==> src/rtl/ddr3_playback_reader.sv <==
// Read-side sequencer for the DDR3 sample store: issues credit-limited MIG read
// commands over a programmed address window and forwards returned words to the playback FIFO.
module ddr3_playback_reader #(
  parameter int ADDR_W     = 29,
  parameter int DATA_W     = 256,
  parameter int ADDR_STEP  = 8,
  parameter int LEN_W      = 24,
  parameter int FIFO_DEPTH = 512,
  parameter int CNT_W      = 10
) (
  input  logic              clk,
  input  logic              sys_rst,
  input  logic              start,
  input  logic              abort,
  input  logic              loop_en,
  input  logic [ADDR_W-1:0] base_addr,
  input  logic [LEN_W-1:0]  num_words,
  input  logic              init_calib_complete,
  input  logic              app_rdy,
  output logic              app_en,
  output logic [2:0]        app_cmd,
  output logic [ADDR_W-1:0] app_addr,
  input  logic [DATA_W-1:0] app_rd_data,
  input  logic              app_rd_data_valid,
  output logic [DATA_W-1:0] fifo_din,
  output logic              fifo_wr_en,
  input  logic [CNT_W-1:0]  fifo_wr_count,
  output logic              busy,
  output logic              done,
  output logic [15:0]       pass_cnt,
  output logic              overflow_err
);

  localparam int SUM_W = CNT_W + 2;

  typedef enum logic [1:0] {IDLE, WAIT_CAL, ISSUE, DRAIN} state_t;

  state_t            state;
  logic [1:0]        rst_sync;
  logic              rst_n;
  logic [ADDR_W-1:0] base_q;
  logic [LEN_W-1:0]  num_q;
  logic [LEN_W-1:0]  remaining;
  logic [CNT_W-1:0]  inflight;
  logic              aborted;
  logic              accept;
  logic              last_accept;
  logic [SUM_W-1:0]  inflight_nxt;
  logic              credit_ok;

  // Reset asserts asynchronously but releases on a clock edge.
  always_ff @(posedge clk or negedge sys_rst) begin
    if (!sys_rst) rst_sync <= 2'b00;
    else          rst_sync <= {rst_sync[0], 1'b1};
  end
  assign rst_n = rst_sync[1];

  assign app_cmd     = 3'b001;
  assign busy        = (state != IDLE);
  assign accept      = app_en & app_rdy;
  assign last_accept = accept && (remaining == LEN_W'(1));

  always_comb begin
    // NOTE: default first so no latch is inferred on any path.
    inflight_nxt = SUM_W'(inflight);
    if (accept) inflight_nxt = inflight_nxt + SUM_W'(1);
    if (app_rd_data_valid && inflight_nxt != '0) inflight_nxt = inflight_nxt - SUM_W'(1);
  end

  // Credit looks at the in-flight count after this edge, so app_en never outruns FIFO space.
  assign credit_ok = (SUM_W'(fifo_wr_count) + inflight_nxt) < SUM_W'(FIFO_DEPTH);

  always_ff @(posedge clk or negedge rst_n) begin
    if (!rst_n) begin
      state     <= IDLE;
      app_en    <= 1'b0;
      app_addr  <= '0;
      base_q    <= '0;
      num_q     <= '0;
      remaining <= '0;
      inflight  <= '0;
      aborted   <= 1'b0;
      done      <= 1'b0;
      pass_cnt  <= '0;
    end else begin
      // NOTE: sequential state is updated with non-blocking assignments only.
      done     <= 1'b0;
      inflight <= inflight_nxt[CNT_W-1:0];

      if (accept) begin
        if (remaining == LEN_W'(1)) begin
          if (loop_en) begin
            app_addr  <= base_q;
            remaining <= num_q;
            pass_cnt  <= pass_cnt + 16'd1;
          end
        end else begin
          app_addr  <= app_addr + ADDR_W'(ADDR_STEP);
          remaining <= remaining - LEN_W'(1);
        end
      end

      case (state)
        IDLE: begin
          app_en <= 1'b0;
          if (start) begin
            if (num_words != '0) begin
              base_q    <= base_addr;
              num_q     <= num_words;
              app_addr  <= base_addr;
              remaining <= num_words;
              aborted   <= 1'b0;
              state     <= WAIT_CAL;
            end else begin
              done <= 1'b1;
            end
          end
        end
        WAIT_CAL: begin
          if (abort) begin
            aborted <= 1'b1;
            state   <= DRAIN;
          end else if (init_calib_complete) begin
            app_en <= credit_ok;
            state  <= ISSUE;
          end
        end
        ISSUE: begin
          // A held command keeps app_addr because only an accept moves it.
          if (abort) begin
            app_en  <= 1'b0;
            aborted <= 1'b1;
            state   <= DRAIN;
          end else if (last_accept && !loop_en) begin
            app_en <= 1'b0;
            state  <= DRAIN;
          end else begin
            app_en <= init_calib_complete && credit_ok;
          end
        end
        DRAIN: begin
          app_en <= 1'b0;
          if (inflight == '0) begin
            done  <= 1'b1;
            state <= IDLE;
            if (!aborted) pass_cnt <= pass_cnt + 16'd1;
          end
        end
        default: state <= IDLE;
      endcase
    end
  end

  // Return path: one register stage, never back-pressured.
  always_ff @(posedge clk or negedge rst_n) begin
    if (!rst_n) begin
      fifo_wr_en   <= 1'b0;
      fifo_din     <= '0;
      overflow_err <= 1'b0;
    end else begin
      fifo_wr_en <= app_rd_data_valid;
      if (app_rd_data_valid) fifo_din <= app_rd_data;
      if (app_rd_data_valid && (SUM_W'(fifo_wr_count) >= SUM_W'(FIFO_DEPTH)))
        overflow_err <= 1'b1;
    end
  end

endmodule

==> config.mk <==
export PLATFORM = asap7
export DESIGN_NAME = ddr3_playback_reader
export DESIGN_NICKNAME = d
export VERILOG_FILES = /design/src/rtl/ddr3_playback_reader.sv
export SDC_FILE = /design/constraint.sdc
export NUM_CORES = 1
export LEC_CHECK = 0
export BUFFER_PORTS_ARGS = -buffer_cell BUFx2_ASAP7_75t_R
export CAP_MARGIN = 30
export CORE_MARGIN = 1.5
export CORE_UTILIZATION = 40
export CORNER = TC
export DETAILED_ROUTE_END_ITERATION = 10
export GPL_TIMING_DRIVEN = 0
export PLACE_DENSITY = 0.65
export SLEW_MARGIN = 20
export SYNTH_ARGS = -nofsm -noshare
export SYNTH_HDL_FRONTEND = slang
export SYNTH_SLANG_ARGS = --single-unit
==> constraint.sdc <==
# times in ps, capacitances in fF
create_clock -name clk -period 1440 [get_ports clk]
set_input_delay 216 -clock clk [delete_from_list [all_inputs] [get_ports clk]]
set_output_delay 216 -clock clk [all_outputs]
set_load 3 [all_outputs]
==> asap7_excerpts/config.mk <==
# From asap7/config.mk (excerpt)
# A value set with ?= is a default, which the design's own settings replace.
export DONT_USE_CELLS          = *x1p*_ASAP7* *xp*_ASAP7*
export DONT_USE_CELLS          += SDF* ICG*
export IO_PLACER_H             ?= M4
export IO_PLACER_V             ?= M5
export PLACE_DENSITY ?= 0.60
export MIN_ROUTING_LAYER       ?= M2
export MIN_CLK_ROUTING_LAYER   ?= M4
export MAX_ROUTING_LAYER       ?= M7
==> asap7_excerpts/tech.lef <==
# From asap7/lef/asap7_tech_1x_201209.lef (excerpt)
LAYER M2
  TYPE ROUTING ;
  DIRECTION HORIZONTAL ;
  WIDTH 0.018 ;
  PITCH 0.045 0.036 ;
END M2
LAYER M3
  TYPE ROUTING ;
  DIRECTION VERTICAL ;
  PITCH 0.036 ;
  WIDTH 0.018 ;
END M3
LAYER M4
  TYPE ROUTING ;
  DIRECTION HORIZONTAL ;
  PITCH 0.048 ;
  WIDTH 0.024 ;
END M4
LAYER M5
  TYPE ROUTING ;
  DIRECTION VERTICAL ;
  PITCH 0.048 ;
  WIDTH 0.024 ;
END M5
LAYER M6
  TYPE ROUTING ;
  DIRECTION HORIZONTAL ;
  PITCH 0.064 ;
  WIDTH 0.032 ;
END M6
LAYER M7
  TYPE ROUTING ;
  DIRECTION VERTICAL ;
  PITCH 0.064 ;
  WIDTH 0.032 ;
  TYPE ROUTING ;
  DIRECTION VERTICAL ;
END M7
# From asap7/lef/asap7sc7p5t_28_R_1x_220121a.lef (excerpt)
SITE asap7sc7p5t
  CLASS CORE ;
  SIZE 0.054 BY 0.270 ;
END asap7sc7p5t
==> asap7_excerpts/setRC.tcl <==
# From asap7/setRC.tcl (excerpt)
# kohm/um and fF/um, for estimates until the routed wires are extracted.
set_layer_rc -layer M2 -resistance 4.62311E-02 -capacitance 1.84542E-01
set_layer_rc -layer M3 -resistance 3.63251E-02 -capacitance 1.53955E-01
set_layer_rc -layer M4 -resistance 2.03083E-02 -capacitance 1.89434E-01
set_layer_rc -layer M5 -resistance 1.93005E-02 -capacitance 1.71593E-01
set_layer_rc -layer M6 -resistance 1.18619E-02 -capacitance 1.76146E-01
set_layer_rc -layer M7 -resistance 1.25311E-02 -capacitance 1.47030E-01
set_wire_rc -signal -resistance 3.23151E-02 -capacitance 1.73323E-01
set_wire_rc -clock -resistance 5.13971E-02 -capacitance 1.44549E-01
==> asap7_excerpts/cells.lib <==
/* An excerpt, not the whole library; the values are those that the flow read. It holds, for a
   selection of cell families, the type with the most instances after synthesis of the first run.
   Some cells of the worst setup path after synthesis of the first run are included. Delay tables
   are given for some arcs of that path, cut to the rows and columns near its slews and loads. Where
   several tables fit an arc's edges, the slowest sets its delay; tables that set no delay on this
   path are left out. Units and nominal conditions, the same in each file, are given once.
   Everything else is left out. */
/* asap7/lib/NLDM/asap7sc7p5t_AO_RVT_TT_nldm_211120.lib.gz */
library (asap7sc7p5t_AO_RVT_TT_nldm_211120) {
  delay_model : table_lookup;
  capacitive_load_unit (1,ff);
  leakage_power_unit : "1pW";
  time_unit : "1ps";
  voltage_unit : "1V";
  nom_temperature : 25;
  nom_voltage : 0.7;
  operating_conditions (PVT_0P7V_25C) {
    process : 1;
    temperature : 25;
    voltage : 0.7;
  }
  lu_table_template (delay_template_7x7_x1) {
    variable_1 : input_net_transition;
    variable_2 : total_output_net_capacitance;
  }
  cell (AO211x2_ASAP7_75t_R) {
    area : 0.23328;
    pin (Y) {
      direction : output;
      function : "(A1 * A2) + (B) + (C)";
      timing () {
        related_pin : "A1";
        timing_sense : positive_unate;
        timing_type : combinational;
        cell_fall (delay_template_7x7_x1) {
          index_1 ("20, 40");
          index_2 ("1.44, 2.88");
          values ( \
            "27.0099, 30.4631", \
            "30.3337, 33.91" \
          );
        }
      }
    }
    pin (A1) {
      direction : input;
      capacitance : 0.904652;
      rise_capacitance : 0.889725;
      fall_capacitance : 0.904652;
    }
    pin (A2) {
      direction : input;
      capacitance : 0.85239;
      rise_capacitance : 0.844793;
      fall_capacitance : 0.85239;
    }
    pin (B) {
      direction : input;
      capacitance : 0.820134;
      rise_capacitance : 0.806436;
      fall_capacitance : 0.820134;
    }
    pin (C) {
      direction : input;
      capacitance : 0.859869;
      rise_capacitance : 0.859869;
      fall_capacitance : 0.858046;
    }
  }
  cell (AO21x1_ASAP7_75t_R) {
    area : 0.08748;
    leakage_power () {
      value : 121.333;
    }
    pin (Y) {
      direction : output;
      function : "(A1 * A2) + (B)";
    }
    pin (A1) {
      direction : input;
      capacitance : 0.556025;
      rise_capacitance : 0.556025;
      fall_capacitance : 0.547479;
    }
    pin (A2) {
      direction : input;
      capacitance : 0.57002;
      rise_capacitance : 0.57002;
      fall_capacitance : 0.56961;
    }
    pin (B) {
      direction : input;
      capacitance : 0.570737;
      rise_capacitance : 0.56451;
      fall_capacitance : 0.570737;
    }
  }
}
/* asap7/lib/NLDM/asap7sc7p5t_INVBUF_RVT_TT_nldm_220122.lib.gz */
library (asap7sc7p5t_INVBUF_RVT_TT_nldm_211120) {
  cell (BUFx2_ASAP7_75t_R) {
    area : 0.0729;
    leakage_power () {
      value : 136.426;
    }
    pin (Y) {
      direction : output;
      function : "A";
    }
    pin (A) {
      direction : input;
      capacitance : 0.534279;
      rise_capacitance : 0.534279;
      fall_capacitance : 0.53423;
    }
  }
  cell (INVx1_ASAP7_75t_R) {
    area : 0.04374;
    leakage_power () {
      value : 51.1588;
    }
    pin (Y) {
      direction : output;
      function : "!A";
    }
    pin (A) {
      direction : input;
      capacitance : 0.619928;
      rise_capacitance : 0.619928;
      fall_capacitance : 0.619647;
    }
  }
}
/* asap7/lib/NLDM/asap7sc7p5t_SEQ_RVT_TT_nldm_220123.lib */
library (asap7sc7p5t_SEQ_RVT_TT_nldm_220123) {
  cell (DFFASRHQNx1_ASAP7_75t_R) {
    area : 0.37908;
    leakage_power () {
      value : 288.555;
    }
    pin (QN) {
      direction : output;
      function : "IQN";
    }
    pin (CLK) {
      direction : input;
      capacitance : 0.462899;
      rise_capacitance : 0.462899;
      fall_capacitance : 0.461096;
    }
    pin (D) {
      direction : input;
      capacitance : 0.561679;
      rise_capacitance : 0.561679;
      fall_capacitance : 0.558755;
    }
    pin (RESETN) {
      direction : input;
      capacitance : 0.73979;
      rise_capacitance : 0.73979;
      fall_capacitance : 0.737324;
    }
    pin (SETN) {
      direction : input;
      capacitance : 1.07945;
      rise_capacitance : 1.07724;
      fall_capacitance : 1.07945;
    }
    ff (IQN,IQNN) {
      clear : "!SETN";
      clocked_on : "CLK";
      next_state : "!D";
      preset : "!RESETN";
    }
  }
}
/* asap7/lib/NLDM/asap7sc7p5t_SIMPLE_RVT_TT_nldm_211120.lib.gz */
library (asap7sc7p5t_SIMPLE_RVT_TT_nldm_211120) {
  lu_table_template (delay_template_7x7_x1) {
    variable_1 : input_net_transition;
    variable_2 : total_output_net_capacitance;
  }
  cell (AND2x2_ASAP7_75t_R) {
    area : 0.08748;
    leakage_power () {
      value : 149.786;
    }
    pin (Y) {
      direction : output;
      function : "(A * B)";
    }
    pin (A) {
      direction : input;
      capacitance : 0.483326;
      rise_capacitance : 0.483326;
      fall_capacitance : 0.470103;
    }
    pin (B) {
      direction : input;
      capacitance : 0.526322;
      rise_capacitance : 0.526025;
      fall_capacitance : 0.526322;
    }
  }
  cell (NAND2x1_ASAP7_75t_R) {
    area : 0.08748;
    pin (Y) {
      direction : output;
      function : "(!A) + (!B)";
      timing () {
        related_pin : "B";
        timing_sense : negative_unate;
        timing_type : combinational;
        cell_fall (delay_template_7x7_x1) {
          index_1 ("5, 10, 20");
          index_2 ("2.88, 5.76");
          values ( \
            "12.8212, 21.0656", \
            "14.4145, 22.6994", \
            "17.7457, 25.9856" \
          );
        }
      }
    }
    pin (A) {
      direction : input;
      capacitance : 0.990183;
      rise_capacitance : 0.990183;
      fall_capacitance : 0.953971;
    }
    pin (B) {
      direction : input;
      capacitance : 0.990331;
      rise_capacitance : 0.988843;
      fall_capacitance : 0.990331;
    }
  }
  cell (OR3x1_ASAP7_75t_R) {
    area : 0.08748;
    pin (Y) {
      direction : output;
      function : "(A) + (B) + (C)";
      timing () {
        related_pin : "C";
        timing_sense : positive_unate;
        timing_type : combinational;
        cell_fall (delay_template_7x7_x1) {
          index_1 ("20, 40");
          index_2 ("0.72, 1.44, 2.88");
          values ( \
            "31.1625, 34.7543, 40.6799", \
            "34.8504, 38.4776, 44.4442" \
          );
        }
      }
    }
    pin (A) {
      direction : input;
      capacitance : 0.591509;
      rise_capacitance : 0.591509;
      fall_capacitance : 0.589412;
    }
    pin (B) {
      direction : input;
      capacitance : 0.553062;
      rise_capacitance : 0.541743;
      fall_capacitance : 0.553062;
    }
    pin (C) {
      direction : input;
      capacitance : 0.553348;
      rise_capacitance : 0.540973;
      fall_capacitance : 0.553348;
    }
  }
  cell (OR4x1_ASAP7_75t_R) {
    area : 0.10206;
    pin (Y) {
      direction : output;
      function : "(A) + (B) + (C) + (D)";
      timing () {
        related_pin : "D";
        timing_sense : positive_unate;
        timing_type : combinational;
        cell_fall (delay_template_7x7_x1) {
          index_1 ("10, 20, 40, 80");
          index_2 ("0.72, 1.44, 2.88");
          values ( \
            "37.6846, 41.7428, 48.3407", \
            "39.549, 43.6281, 50.2253", \
            "42.9612, 47.0284, 53.5922", \
            "47.8582, 52.0525, 58.8766" \
          );
        }
      }
    }
    pin (A) {
      direction : input;
      capacitance : 0.596175;
      rise_capacitance : 0.596175;
      fall_capacitance : 0.592498;
    }
    pin (B) {
      direction : input;
      capacitance : 0.551855;
      rise_capacitance : 0.541074;
      fall_capacitance : 0.551855;
    }
    pin (C) {
      direction : input;
      capacitance : 0.547777;
      rise_capacitance : 0.537029;
      fall_capacitance : 0.547777;
    }
    pin (D) {
      direction : input;
      capacitance : 0.567232;
      rise_capacitance : 0.554792;
      fall_capacitance : 0.567232;
    }
  }
  cell (OR5x1_ASAP7_75t_R) {
    area : 0.11664;
    pin (Y) {
      direction : output;
      function : "(A) + (B) + (C) + (D) + (E)";
      timing () {
        related_pin : "B";
        timing_sense : positive_unate;
        timing_type : combinational;
        cell_fall (delay_template_7x7_x1) {
          index_1 ("20, 40");
          index_2 ("1.44, 2.88, 5.76");
          values ( \
            "48.015, 55.2629, 67.1346", \
            "52.3407, 59.5825, 71.4489" \
          );
        }
      }
      timing () {
        related_pin : "E";
        timing_sense : positive_unate;
        timing_type : combinational;
        cell_fall (delay_template_7x7_x1) {
          index_1 ("10, 20, 40");
          index_2 ("0.72, 1.44, 2.88");
          values ( \
            "46.5301, 51.051, 58.3369", \
            "48.4148, 52.9409, 60.2208", \
            "51.6454, 56.1852, 63.4548" \
          );
        }
      }
    }
    pin (A) {
      direction : input;
      capacitance : 0.516661;
      rise_capacitance : 0.516661;
      fall_capacitance : 0.515297;
    }
    pin (B) {
      direction : input;
      capacitance : 0.469667;
      rise_capacitance : 0.458156;
      fall_capacitance : 0.469667;
    }
    pin (C) {
      direction : input;
      capacitance : 0.468006;
      rise_capacitance : 0.456165;
      fall_capacitance : 0.468006;
    }
    pin (D) {
      direction : input;
      capacitance : 0.468636;
      rise_capacitance : 0.457041;
      fall_capacitance : 0.468636;
    }
    pin (E) {
      direction : input;
      capacitance : 0.505944;
      rise_capacitance : 0.493509;
      fall_capacitance : 0.505944;
    }
  }
  cell (XNOR2x1_ASAP7_75t_R) {
    area : 0.17496;
    pin (Y) {
      direction : output;
      function : "(A * B) + (!A * !B)";
      timing () {
        related_pin : "B";
        timing_sense : negative_unate;
        timing_type : combinational;
        when : "!A";
        cell_rise (delay_template_7x7_x1) {
          index_1 ("10, 20, 40");
          index_2 ("0.72, 1.44, 2.88");
          values ( \
            "11.5028, 14.4283, 20.1253", \
            "13.9732, 17.0987, 22.7931", \
            "17.5456, 21.2578, 27.8276" \
          );
        }
      }
    }
    pin (A) {
      direction : input;
      capacitance : 1.51956;
      rise_capacitance : 1.48636;
      fall_capacitance : 1.51956;
    }
    pin (B) {
      direction : input;
      capacitance : 1.51635;
      rise_capacitance : 1.50544;
      fall_capacitance : 1.51635;
    }
  }
}
# Word-level counts from Yosys, hierarchy flattened
# Index checks and enable logic that the tools add are counted.
[word_totals]
ff_bits = 397
latch_bits = 0
mem_bits_rw = 0
rom_bits = 0
in_bits = 327
out_inout_bits = 309
word_cells = 94
memories = 0
[op_classes]
add_sub_neg = 6
mul = 0
n_div = 0
magnitude_cmp = 2
n_eq_ne = 12
shift = 0
muxes = 41
bitwise_logic = 1
n_reduce_logical = 18
[ops]
columns = ["op", "count"]
rows = [
  ["$mux W29", 6],
  ["$mux W24", 6],
  ["$mux W16", 6],
  ["$add A29 B4 Y29 const B", 1],
  ["$eq A24 B1 Y1 const B", 1],
  ["$reduce_bool A24 Y1", 1],
  ["$sub A24 B1 Y24 const B", 1],
  ["$add A16 B1 Y16 const B", 1],
  ["$mux W2", 7],
  ["$add A10 B12 Y12", 1],
  ["$lt A12 B10 Y1 const B", 1],
  ["$mux W12", 1],
  ["$reduce_bool A12 Y1", 1],
  ["$sub A12 B1 Y12 const B", 1],
  ["$add A10 B1 Y11 const B", 1],
  ["$mux W11", 1],
  ["$ge A10 B10 Y1 const B", 1],
  ["$logic_not A10 Y1", 1],
  ["$mux W1", 10],
  ["$ne A2 B2 Y1 const B", 5],
  ["$pmux W2 S4", 1],
  ["$ne A3 B3 Y1 const B", 2],
  ["$logic_and A1 B1 Y1", 5],
  ["$reduce_and A5 Y1", 1],
  ["13 further kinds", 17],
]

# Longest topological paths before layout
# Gate-level depths: netlist of the first run.
[logic_depth]
depth_word = 11
mapped_depth = 13
depth_no_buf = 10

# Worst setup path before layout of the first run
# OpenSTA, ideal clock, no wires.
[synth_path]
path_kind = "input port to flip-flop"
from = "in app_rdy"
to = "reg pass_cnt[15]"
setup_time_ps = 27.8
arrival_ps = 560.6
required_ps = 1412.2
slack_ps = 851.6
stages = 9
path_buffers = 0
cell_sequence = "NAND2x1 OR5x1 AO211x2 OR5x1 OR4x1 OR3x1 OR3x1 OR3x1 XNOR2x1"
[synth_via]
elab_chain_len = 5
[synth_lines]
columns = ["item", "line", "rtl"]
rows = [
  ["from (decl)", "19", "input logic app_rdy,"],
  ["$and A1 B1 Y1 *", "60", "assign accept = app_en & app_rdy;"],
  ["$mux W16 *", "90", "if (accept) begin"],
  ["$mux W16", "146", "if (!aborted) pass_cnt <= pass_cnt + 16'd1;"],
  ["$mux W16", "143", "if (inflight == '0) begin"],
  ["$mux W16 *", "103", "case (state)"],
  ["to (signal assigned)", "95", "pass_cnt <= pass_cnt + 16'd1;"],
  ["to (signal assigned)", "146", ""],
  ["to (decl)", "30", "output logic [15:0] pass_cnt,"],
]
# Mark *: on every way between the ends. The rest lies on a longest branch, timed or not.
# A chain may end at the register's enable or synchronous reset.

# Final worst setup path of the first run
# Ends and elaborated chain as after synthesis.

# The excerpt's cells in the synthesized netlist of the first run
[synth_cells_by_type]
columns = ["cell_type", "count", "total_area_um2"]
rows = [
  ["DFFASRHQNx1", 397, 150.495],
  ["INVx1", 366, 16.009],
  ["AO21x1", 365, 31.930],
  ["AND2x2", 283, 24.757],
  ["BUFx2", 106, 7.727],
  ["OR3x1", 40, 3.499],
  ["NAND2x1", 38, 3.324],
  ["OR5x1", 12, 1.400],
  ["OR4x1", 9, 0.919],
  ["AO211x2", 1, 0.233],
  ["XNOR2x1", 1, 0.175],
  ["types not in the excerpt (26)", 330, 39.293],
  ["total", 1948, 279.761],
]

# Slew, load and delay along the worst setup path after synthesis of the first run
# OpenSTA, ideal clock, no wires.
[synth_path_start]
path_kind = "input port to flip-flop"
port_arrival_ps = 216.0
[synth_arcs]
columns = ["cell_type", "pins", "edges", "in_slew_ps", "load_fF", "cell_delay_ps"]
rows = [
  ["NAND2x1", "B -> Y", "rise -> fall", 0.0, 4.19, 15.0],
  ["OR5x1", "B -> Y", "fall -> fall", 30.3, 2.45, 55.3],
  ["AO211x2", "A1 -> Y", "fall -> fall", 28.6, 2.41, 30.8],
  ["OR5x1", "E -> Y", "fall -> fall", 14.4, 2.42, 56.8],
  ["OR4x1", "D -> Y", "fall -> fall", 28.4, 2.81, 51.3],
  ["OR3x1", "C -> Y", "fall -> fall", 28.4, 2.81, 42.0],
  ["OR3x1", "C -> Y", "fall -> fall", 26.0, 2.81, 41.5],
  ["OR3x1", "C -> Y", "fall -> fall", 26.0, 2.04, 38.4],
  ["XNOR2x1", "B -> Y", "fall -> rise", 21.1, 0.56, 13.5],
]
[synth_path_end]
arrival_ps = 560.6
required_ps = 1412.2
slack_ps = 851.6

==> impl_metrics.yaml, run 1 <==
sta:
  setup_viol: 0
  fin_hold_ws_ps: 50.68
  tightest_slew_ps: 106.7
  timing.final.ws_setup_ps: 893.9
  report.final.slew_viol_count: 0
  min_period_over_period: 0.3792
  finClkSkew_ps: 10.97
  clock.fmax_mhz: 1831
  hold_viol: 0
  rsz0062_at_grt: "false"
  relSlewSlack: 0.6665
  post-route-min-period_ps: 546.1
clock_network:
  postCtsHoldBufs: 0
  path_clk_slew_ps: 18
  cts_setup_buffers: 0
  clockBufferDepth: 3
  cts.sinks: 397
  post_cts_resized: 0
  cts_tree: "built"
  cts_root_buf: "BUFx8"
  h-tree-depth: 1
  cts_buffers: 23
  clock_latency_ps: 97
die:
  design.core.area_um2: 691.6
  initial_utilization: 0.4045
  row_count: 97
  dieArea_um2: 867.1
  die_x_um: 29.45
  io_pins: 636
  die_h_um: 29.45
power:
  internal-power_mw: 0.4824
  p_sw_mw: 0.2345
  p_sw_frac: 0.3270
  vdd_drop_max_mv: 1.133
  leakagePower_nw: 268.2
  power_frac_comb: 0.265
  clkPwrFrac: 0.326
  p_seq_frac: 0.409
  total_power_mw: 0.7172
  pwr_density_cell_nw_per_um2: 1975
run_status:
  status: "complete, no violations"
worst_hold_path:
  hp-start: "rst_sync[0]$_DFF_PN0_"
  whs_path_depth: 1
  hold_end: "rst_sync[1]$_DFF_PN0_"
  worstHoldPathType: "flip-flop to flip-flop"
finish:
  diodes: 0
  nNetsFinal: 3341
  layout_common_cells: "740 x BUFx2, 399 x TIEHIx1, 397 x DFFASRHQNx1, 365 x INVx1, 365 x AO21x1"
  final_common_cell: "BUFx2"
  fillers: 3617
  area_growth_pct: 29.77
  post-route-util: 0.5250
  final_cells: 3271
  drive_above_1_share: 0.3960
detailed_routing:
  m4_length_um: 1478
  dr_wl_m3_um: 4248
  drtPass1Iterations: 4
  drcViolationCount: 0
  drt_iter0_drc: 467
  vias: 23080
  wire_per_inst_um: 2.856
  wl_m2_um: 3071
  wirelength_um: 9342
  drt-vias-per-instance: 7.055
  ant_nets: 0
critical_path:
  cp-start-kind: "input pin"
  cp.arrival_ps: 616
  worstSetupPathType: "input pin to flip-flop"
  r2r_end: "pass_cnt[15]$_DFF_PN0_"
  reg2reg_from: "remaining[16]$_DFF_PN0_"
  ff2ff_setup_slack_ps: 909
  cp.required_ps: 1510
  cp-end-kind: "flip-flop"
  critPathMaxFanout: 8
  reg2reg_depth: 10
global_routing:
  grt.total_usage: 0.1224
  grt_pass1_wl_um: 13030
  grt_max_degree: 49
  grt_pass1_vias: 19920
  grt_overflow_total: 0
logic_synthesis:
  ys.flop_type: "DFFASRHQNx1"
  synth_area_per_cell_um2: 0.1436
  synth-async-reset-ratio: 1.000
  synth_seq_cells: 397
  yosys_warnings: 1
  ys_seq_area_frac: 0.5379
  syn-instance-count: 1948
  synthDistinctLibCells: 37
  syn-cell-area_um2: 279.8
placement:
  dp_hpwl_um: 7589
  port_buffers: 632
  post-place-ws_ps: 796.9
  gp_congestion: 0.6355
  placed_cells: 3232
run:
  drv_cap: 0
[routing by layer]
metal,part of all wire,global-route usage
M7,0,0
M6,0,0
M5,0.058,0.03620
M4,0.16,0.05665
M3,0.45,0.2395
M2,0.33,0.2713
[power by group through the flow]
| stage | clock, mW | combinational [mW] | sequential, mW |
|---|---|---|---|
| finish | 0.234 | 0.190 | 0.294 |
| global route | 0.245 | 0.198 | 0.294 |
| CTS | 0.235 | 0.190 | 0.294 |
| detailed placement | 0 | 0.189 | 0.300 |
| global placement | 0 | 0.184 | 0.307 |
| floorplan | 0 | 0.128 | 0.303 |
[critical path, cell delays in order]
cell,delay (ps)
BUFx2,16
NAND2x1,25
OR5x1,66
AO211x2,35
OR5x1,58
OR4x1,53
OR3x1,44
OR3x1,44
OR3x1,40
XNOR2x1,15
[area by class of cell]
type / count / area, µm² / share of cell area
Tie cell: 401 / 17.54 / 0.04831
Timing Repair Buffer: 642 / 50.10 / 0.1380
Inverter: 366 / 16.05 / 0.04422
Tap cell: 243 / 7.086 / 0.01952
Clock buffer: 28 / 7.669 / 0.02112
Clock inverter: 11 / 0.9331 / 0.002570
Sequential cell: 397 / 150.5 / 0.4145
Multi-Input combinational cell: 1077 / 105.4 / 0.2904
Buffer: 106 / 7.727 / 0.02129
[worst max path at each step]
stage	endpoint	startpoint	cells past startpoint	slack, ps
3_3_place_gp	fifo_din[134]$_DFFE_PN0P_	rst_sync[1]$_DFF_PN0_	1	-54
2_1_floorplan	aborted$_DFFE_PN0P_	rst_sync[1]$_DFF_PN0_	1	285
3_5_place_dp	pass_cnt[15]$_DFF_PN0_	app_rdy	10	797
4_1_cts	pass_cnt[15]$_DFF_PN0_	app_rdy	10	897
5_1_grt	pass_cnt[15]$_DFF_PN0_	app_rdy	10	889
6_report	pass_cnt[15]$_DFF_PN0_	app_rdy	10	894
[sequential cells by signal, indices dropped and copies added, names as in the netlist]
name and flops:
state 2, fifo_wr_en 1, aborted 1, rst_sync 2, app_addr 29, fifo_din 256
overflow_err 1, inflight 10, num_q 24, pass_cnt 16, base_q 29, remaining 24
done 1, app_en 1
[cell usage after synthesis, types with 2 or more instances]
cell type    instances  area share
DFFASRHQNx1        397        0.54
INVx1              366       0.057
AO21x1             365        0.11
AND2x2             283       0.088
BUFx2              106       0.028
NOR2x1              47       0.015
OR3x1               40       0.013
NAND2x1             38       0.012
AND3x1              32       0.010
XNOR2x2             30       0.017
OA21x2              28       0.010
OAI21x1             26       0.011
OA211x2             24       0.010
OR2x2               19      0.0059
AO221x1             18      0.0094
AND4x1              15      0.0055
AO32x1              15      0.0063
AO22x1              14      0.0066
AOI211x1            12      0.0075
OR5x1               12      0.0050
AOI21x1             10      0.0042
XOR2x2              10      0.0057
OR4x1                9      0.0033
AND5x1               6      0.0025
AO222x2              5      0.0031
OA22x2               4      0.0021
MAJx2                3      0.0014
NAND3x1              3      0.0017
AO31x2               2      0.0017
AOI221x1             2      0.0015
[kinds of logic (layout without fill, tap and decap cells)]
group,after synthesis,after routing,synth area share
adders and majority gates,3,3,0.001407
other,2,401,0.0003127
AOI/OAI and AO/OA,528,528,0.1894
DFF,397,397,0.5379
xor gates and xnor gates,41,41,0.02356
buffers and inverters,472,1153,0.08484
and+or+nand+nor,505,505,0.1625
[stage by stage]
step / TNS [ps] / cell area (µm²)
6_report: 0 / 363.0
5_1_grt: 0 / 363.0
4_1_cts: 0 / 363.0
3_5_place_dp: 0 / 354.4
3_3_place_gp: -6191 / 350.4
2_1_floorplan: 0 / 297.2
Note: power is estimated with default switching activity, not from simulation.
==> run 2: changes to the inputs <==
- ABC_AREA: default -> 1
- PLACE_DENSITY: 0.65 -> default
- clock period: 1440 -> 560 ps (I/O delays scaled with it)
==> run 2 against run 1 <==
Net effect: sequential cell count stayed put; sequential share of layout area is 0.94 points lower; die area is 1.7% higher; via count is 0.83% higher; clock skew is 3.1 ps higher; sequential power grew to 3.6 times the previous value; global-route usage is 0.56 points lower; synthesized cell count is 4.9% higher; critical path type is now flip-flop to flip-flop.
==> impl_metrics.yaml, run 2 <==
die:
  io_pins: 636
  row_count: 98
  design.core.area_um2: 705.8
  die_x_um: 29.70
  die_h_um: 29.70
  initial_utilization: 0.4041
  dieArea_um2: 882.2
power:
  clkPwrFrac: 0.234
  p_sw_frac: 0.3708
  pwr_density_cell_nw_per_um2: 7309
  p_seq_frac: 0.390
  vdd_drop_max_mv: 2.971
  leakagePower_nw: 240.4
  power_frac_comb: 0.377
  internal-power_mw: 1.708
  p_sw_mw: 1.007
placement:
  gp_congestion: 0.5865
  place_area_um2: 357.8
  placed_cells: 3325
  dp_hpwl_um: 7152
  port_buffers: 632
critical_path:
  cp-start-kind: "flip-flop"
  cp-end-kind: "flip-flop"
  cp.required_ps: 633
  crit_buf_inv: 1
  cp_top_family: "simple AND/OR/NAND/NOR gates"
  slowest_delay_ps: 71
  cp.arrival_ps: 581
  worstSetupPathType: "flip-flop to flip-flop"
  cp_cell_sequence: "NOR2x1, AND3x1, NAND2x1, NOR2x1, NAND2x1, NOR2x1, NAND2x1, NOR2x1, NAND2x1, NOR2x1, NAND2x2, NOR2x2, NAND2x2, NOR2x1, AND2x2, INVx2, OA21x2, AOI21x1, OAI21x1"
  crit_slowest_cell: "DFFASRHQNx1"
  critPathMaxFanout: 5
  crit_top_cell: "NOR2x1"
clock_network:
  clockBufferDepth: 3
  cts_setup_buffers: 0
  path_clk_slew_ps: 19
  cts_root_buf: "BUFx8"
  cts.sinks: 397
  cts_tree: "built"
  clock_latency_ps: 100
  cts_buffers: 24
  h-tree-depth: 1
finish:
  fillers: 3894
  final_common_cell: "BUFx2"
  drive_above_1_share: 0.2994
  reg_top3: "fifo_din x256, app_addr x29, base_q x29"
  area_growth_pct: 30.24
  fin_area_um2: 371.5
  largest_reg_flops: 256
  layout_common_cells: "783 x BUFx2, 435 x INVx1, 399 x TIEHIx1, 397 x DFFASRHQNx1, 379 x AO21x1"
  final_cells: 3426
  nNetsFinal: 3491
  diodes: 0
  regMostFlops: "fifo_din"
logic_synthesis:
  ys_top_cells_by_count: "436 x INVx1, 397 x DFFASRHQNx1, 379 x AO21x1, 311 x NOR2x1, 91 x BUFx2"
  yosysMostFrequentCell: "INVx1"
  synth_top_area_cell: "DFFASRHQNx1"
  synth.top_cells.by_area: "DFFASRHQNx1 53%, AO21x1 12%, NOR2x1 9.5%"
  ys.flop_type: "DFFASRHQNx1"
  synth-async-reset-ratio: 1.000
  synthDistinctLibCells: 42
  synth_top_area_frac: 0.5277
  ys_seq_area_frac: 0.5277
  synth_seq_cells: 397
  yosys_warnings: 1
  syn-cell-area_um2: 285.2
  synth_area_per_cell_um2: 0.1395
  syn-instance-count: 2044
sta:
  finClkSkew_ps: 14.09
  setup_viol: 0
  post-route-min-period_ps: 507.5
  report.final.slew_viol_count: 0
  clock.fmax_mhz: 1970
  min_period_over_period: 0.9063
  rsz0062_at_grt: "false"
  relSlewSlack: 0.1585
  tightest_slew_ps: 269.3
  hold_viol: 0
global_routing:
  grt_pass1_vias: 20710
  grt_busiest_layer: "M2"
  grt_max_degree: 97
  grt_overflow_total: 0
  grt.total_usage: 0.1168
  use_m2: 0.2618
  grt_pass1_wl_um: 12980
  use_m3: 0.2127
  use_m4: 0.06029
detailed_routing:
  drt_iter0_drc: 632
  drtPass1Iterations: 4
  drt-vias-per-instance: 6.792
  wirelength_um: 8969
  wire_per_inst_um: 2.618
  ant_nets: 0
  vias: 23270
  drcViolationCount: 0
worst_hold_path:
  worstHoldPathType: "input pin to flip-flop"
run_status:
  status: "complete, no violations"
run:
  drv_cap: 0
## run 2: path summary, 6_finish.rpt
| path | slack (ps) | cells after the start | end | startpoint |
|---|---|---|---|---|
| setup / recovery | 52 | 19 | app_addr[23]$_DFF_PN0_ | app_addr[3]$_DFF_PN0_ |
| hold / removal | 5 | 2 | fifo_din[94]$_DFFE_PN0P_ | app_rd_data[94] |
| setup reg to reg | 52 | 19 | app_addr[23]$_DFF_PN0_ | app_addr[3]$_DFF_PN0_ |
| hold reg to reg | 48 | 1 | rst_sync[1]$_DFF_PN0_ | rst_sync[0]$_DFF_PN0_ |
| max in group asynchronous | 227 | 3 | fifo_din[179]$_DFFE_PN0P_ | rst_sync[1]$_DFF_PN0_ |
| min in group asynchronous | 20 | 4 | rst_sync[0]$_DFF_PN0_ | sys_rst |
## run 2: cells by family after synthesis
group,count (synthesis),synth area share
AND/OR/NAND/NOR,556,0.1812
buffers and inverters,538,0.09273
XOR/XNOR,42,0.02362
AO/OA/AOI/OAI,508,0.1741
flip-flops,397,0.5277
other,2,0.0003067
adder cells (fa/ha/maj),1,0.0004601
## run 2: layout make-up
type                            count  area, µm²  area share
Buffer                             93      6.809     0.01833
Clock inverter                     13      1.152    0.003101
Sequential cell                   397      150.5      0.4051
Tie cell                          401      17.54     0.04722
Inverter                          445      19.79     0.05326
Clock buffer                       29      8.209     0.02210
Tap cell                          246      7.173     0.01931
Multi-Input combinational cell   1107      108.2      0.2912
Timing Repair Buffer              695      52.12      0.1403
## run 2: per-stage QoR
stage / power, mW / worst slack (ps) / hold slack, ps / util / TNS (ps)
floorplan: 1.840 / 106.2 / 46.63 / - / 0
finish: 2.715 / 52.45 / 4.706 / 0.5263 / 0
global placement: 2.074 / -24.89 / 47.75 / 0.5043 / -3227
global route: 2.806 / 34.84 / 0.04051 / 0.5263 / 0
CTS: 2.720 / 58.82 / 0.0006384 / 0.5246 / 0
detailed placement: 2.084 / 49.02 / 48.30 / 0.5069 / 0
## run 2: what timing repair did
item,CTS,global route
hold endpoints to repair,42,16
gates resized for setup,0,0
hold buffers,43,16
## run 2: routing by layer
| metal | up-vias | wire, µm |
|---|---|---|
| M7 | - | 0 |
| M6 | 0 | 0 |
| M5 | 0 | 613 |
| M4 | 450 | 1336 |
| M3 | 1899 | 3868 |
| M2 | 12670 | 3151 |
| M1 | 8245 | - |
## run 2: power by group through the flow
stage                     Clock (mW)  Sequential [mW]  Combinational [mW]
final                          0.634             1.06                1.02
after global routing           0.667             1.07                1.07
after global placement             0             1.08               0.996
after floorplan                    0             1.06               0.780
after CTS                      0.642             1.06                1.02
after detailed placement           0             1.07                1.01
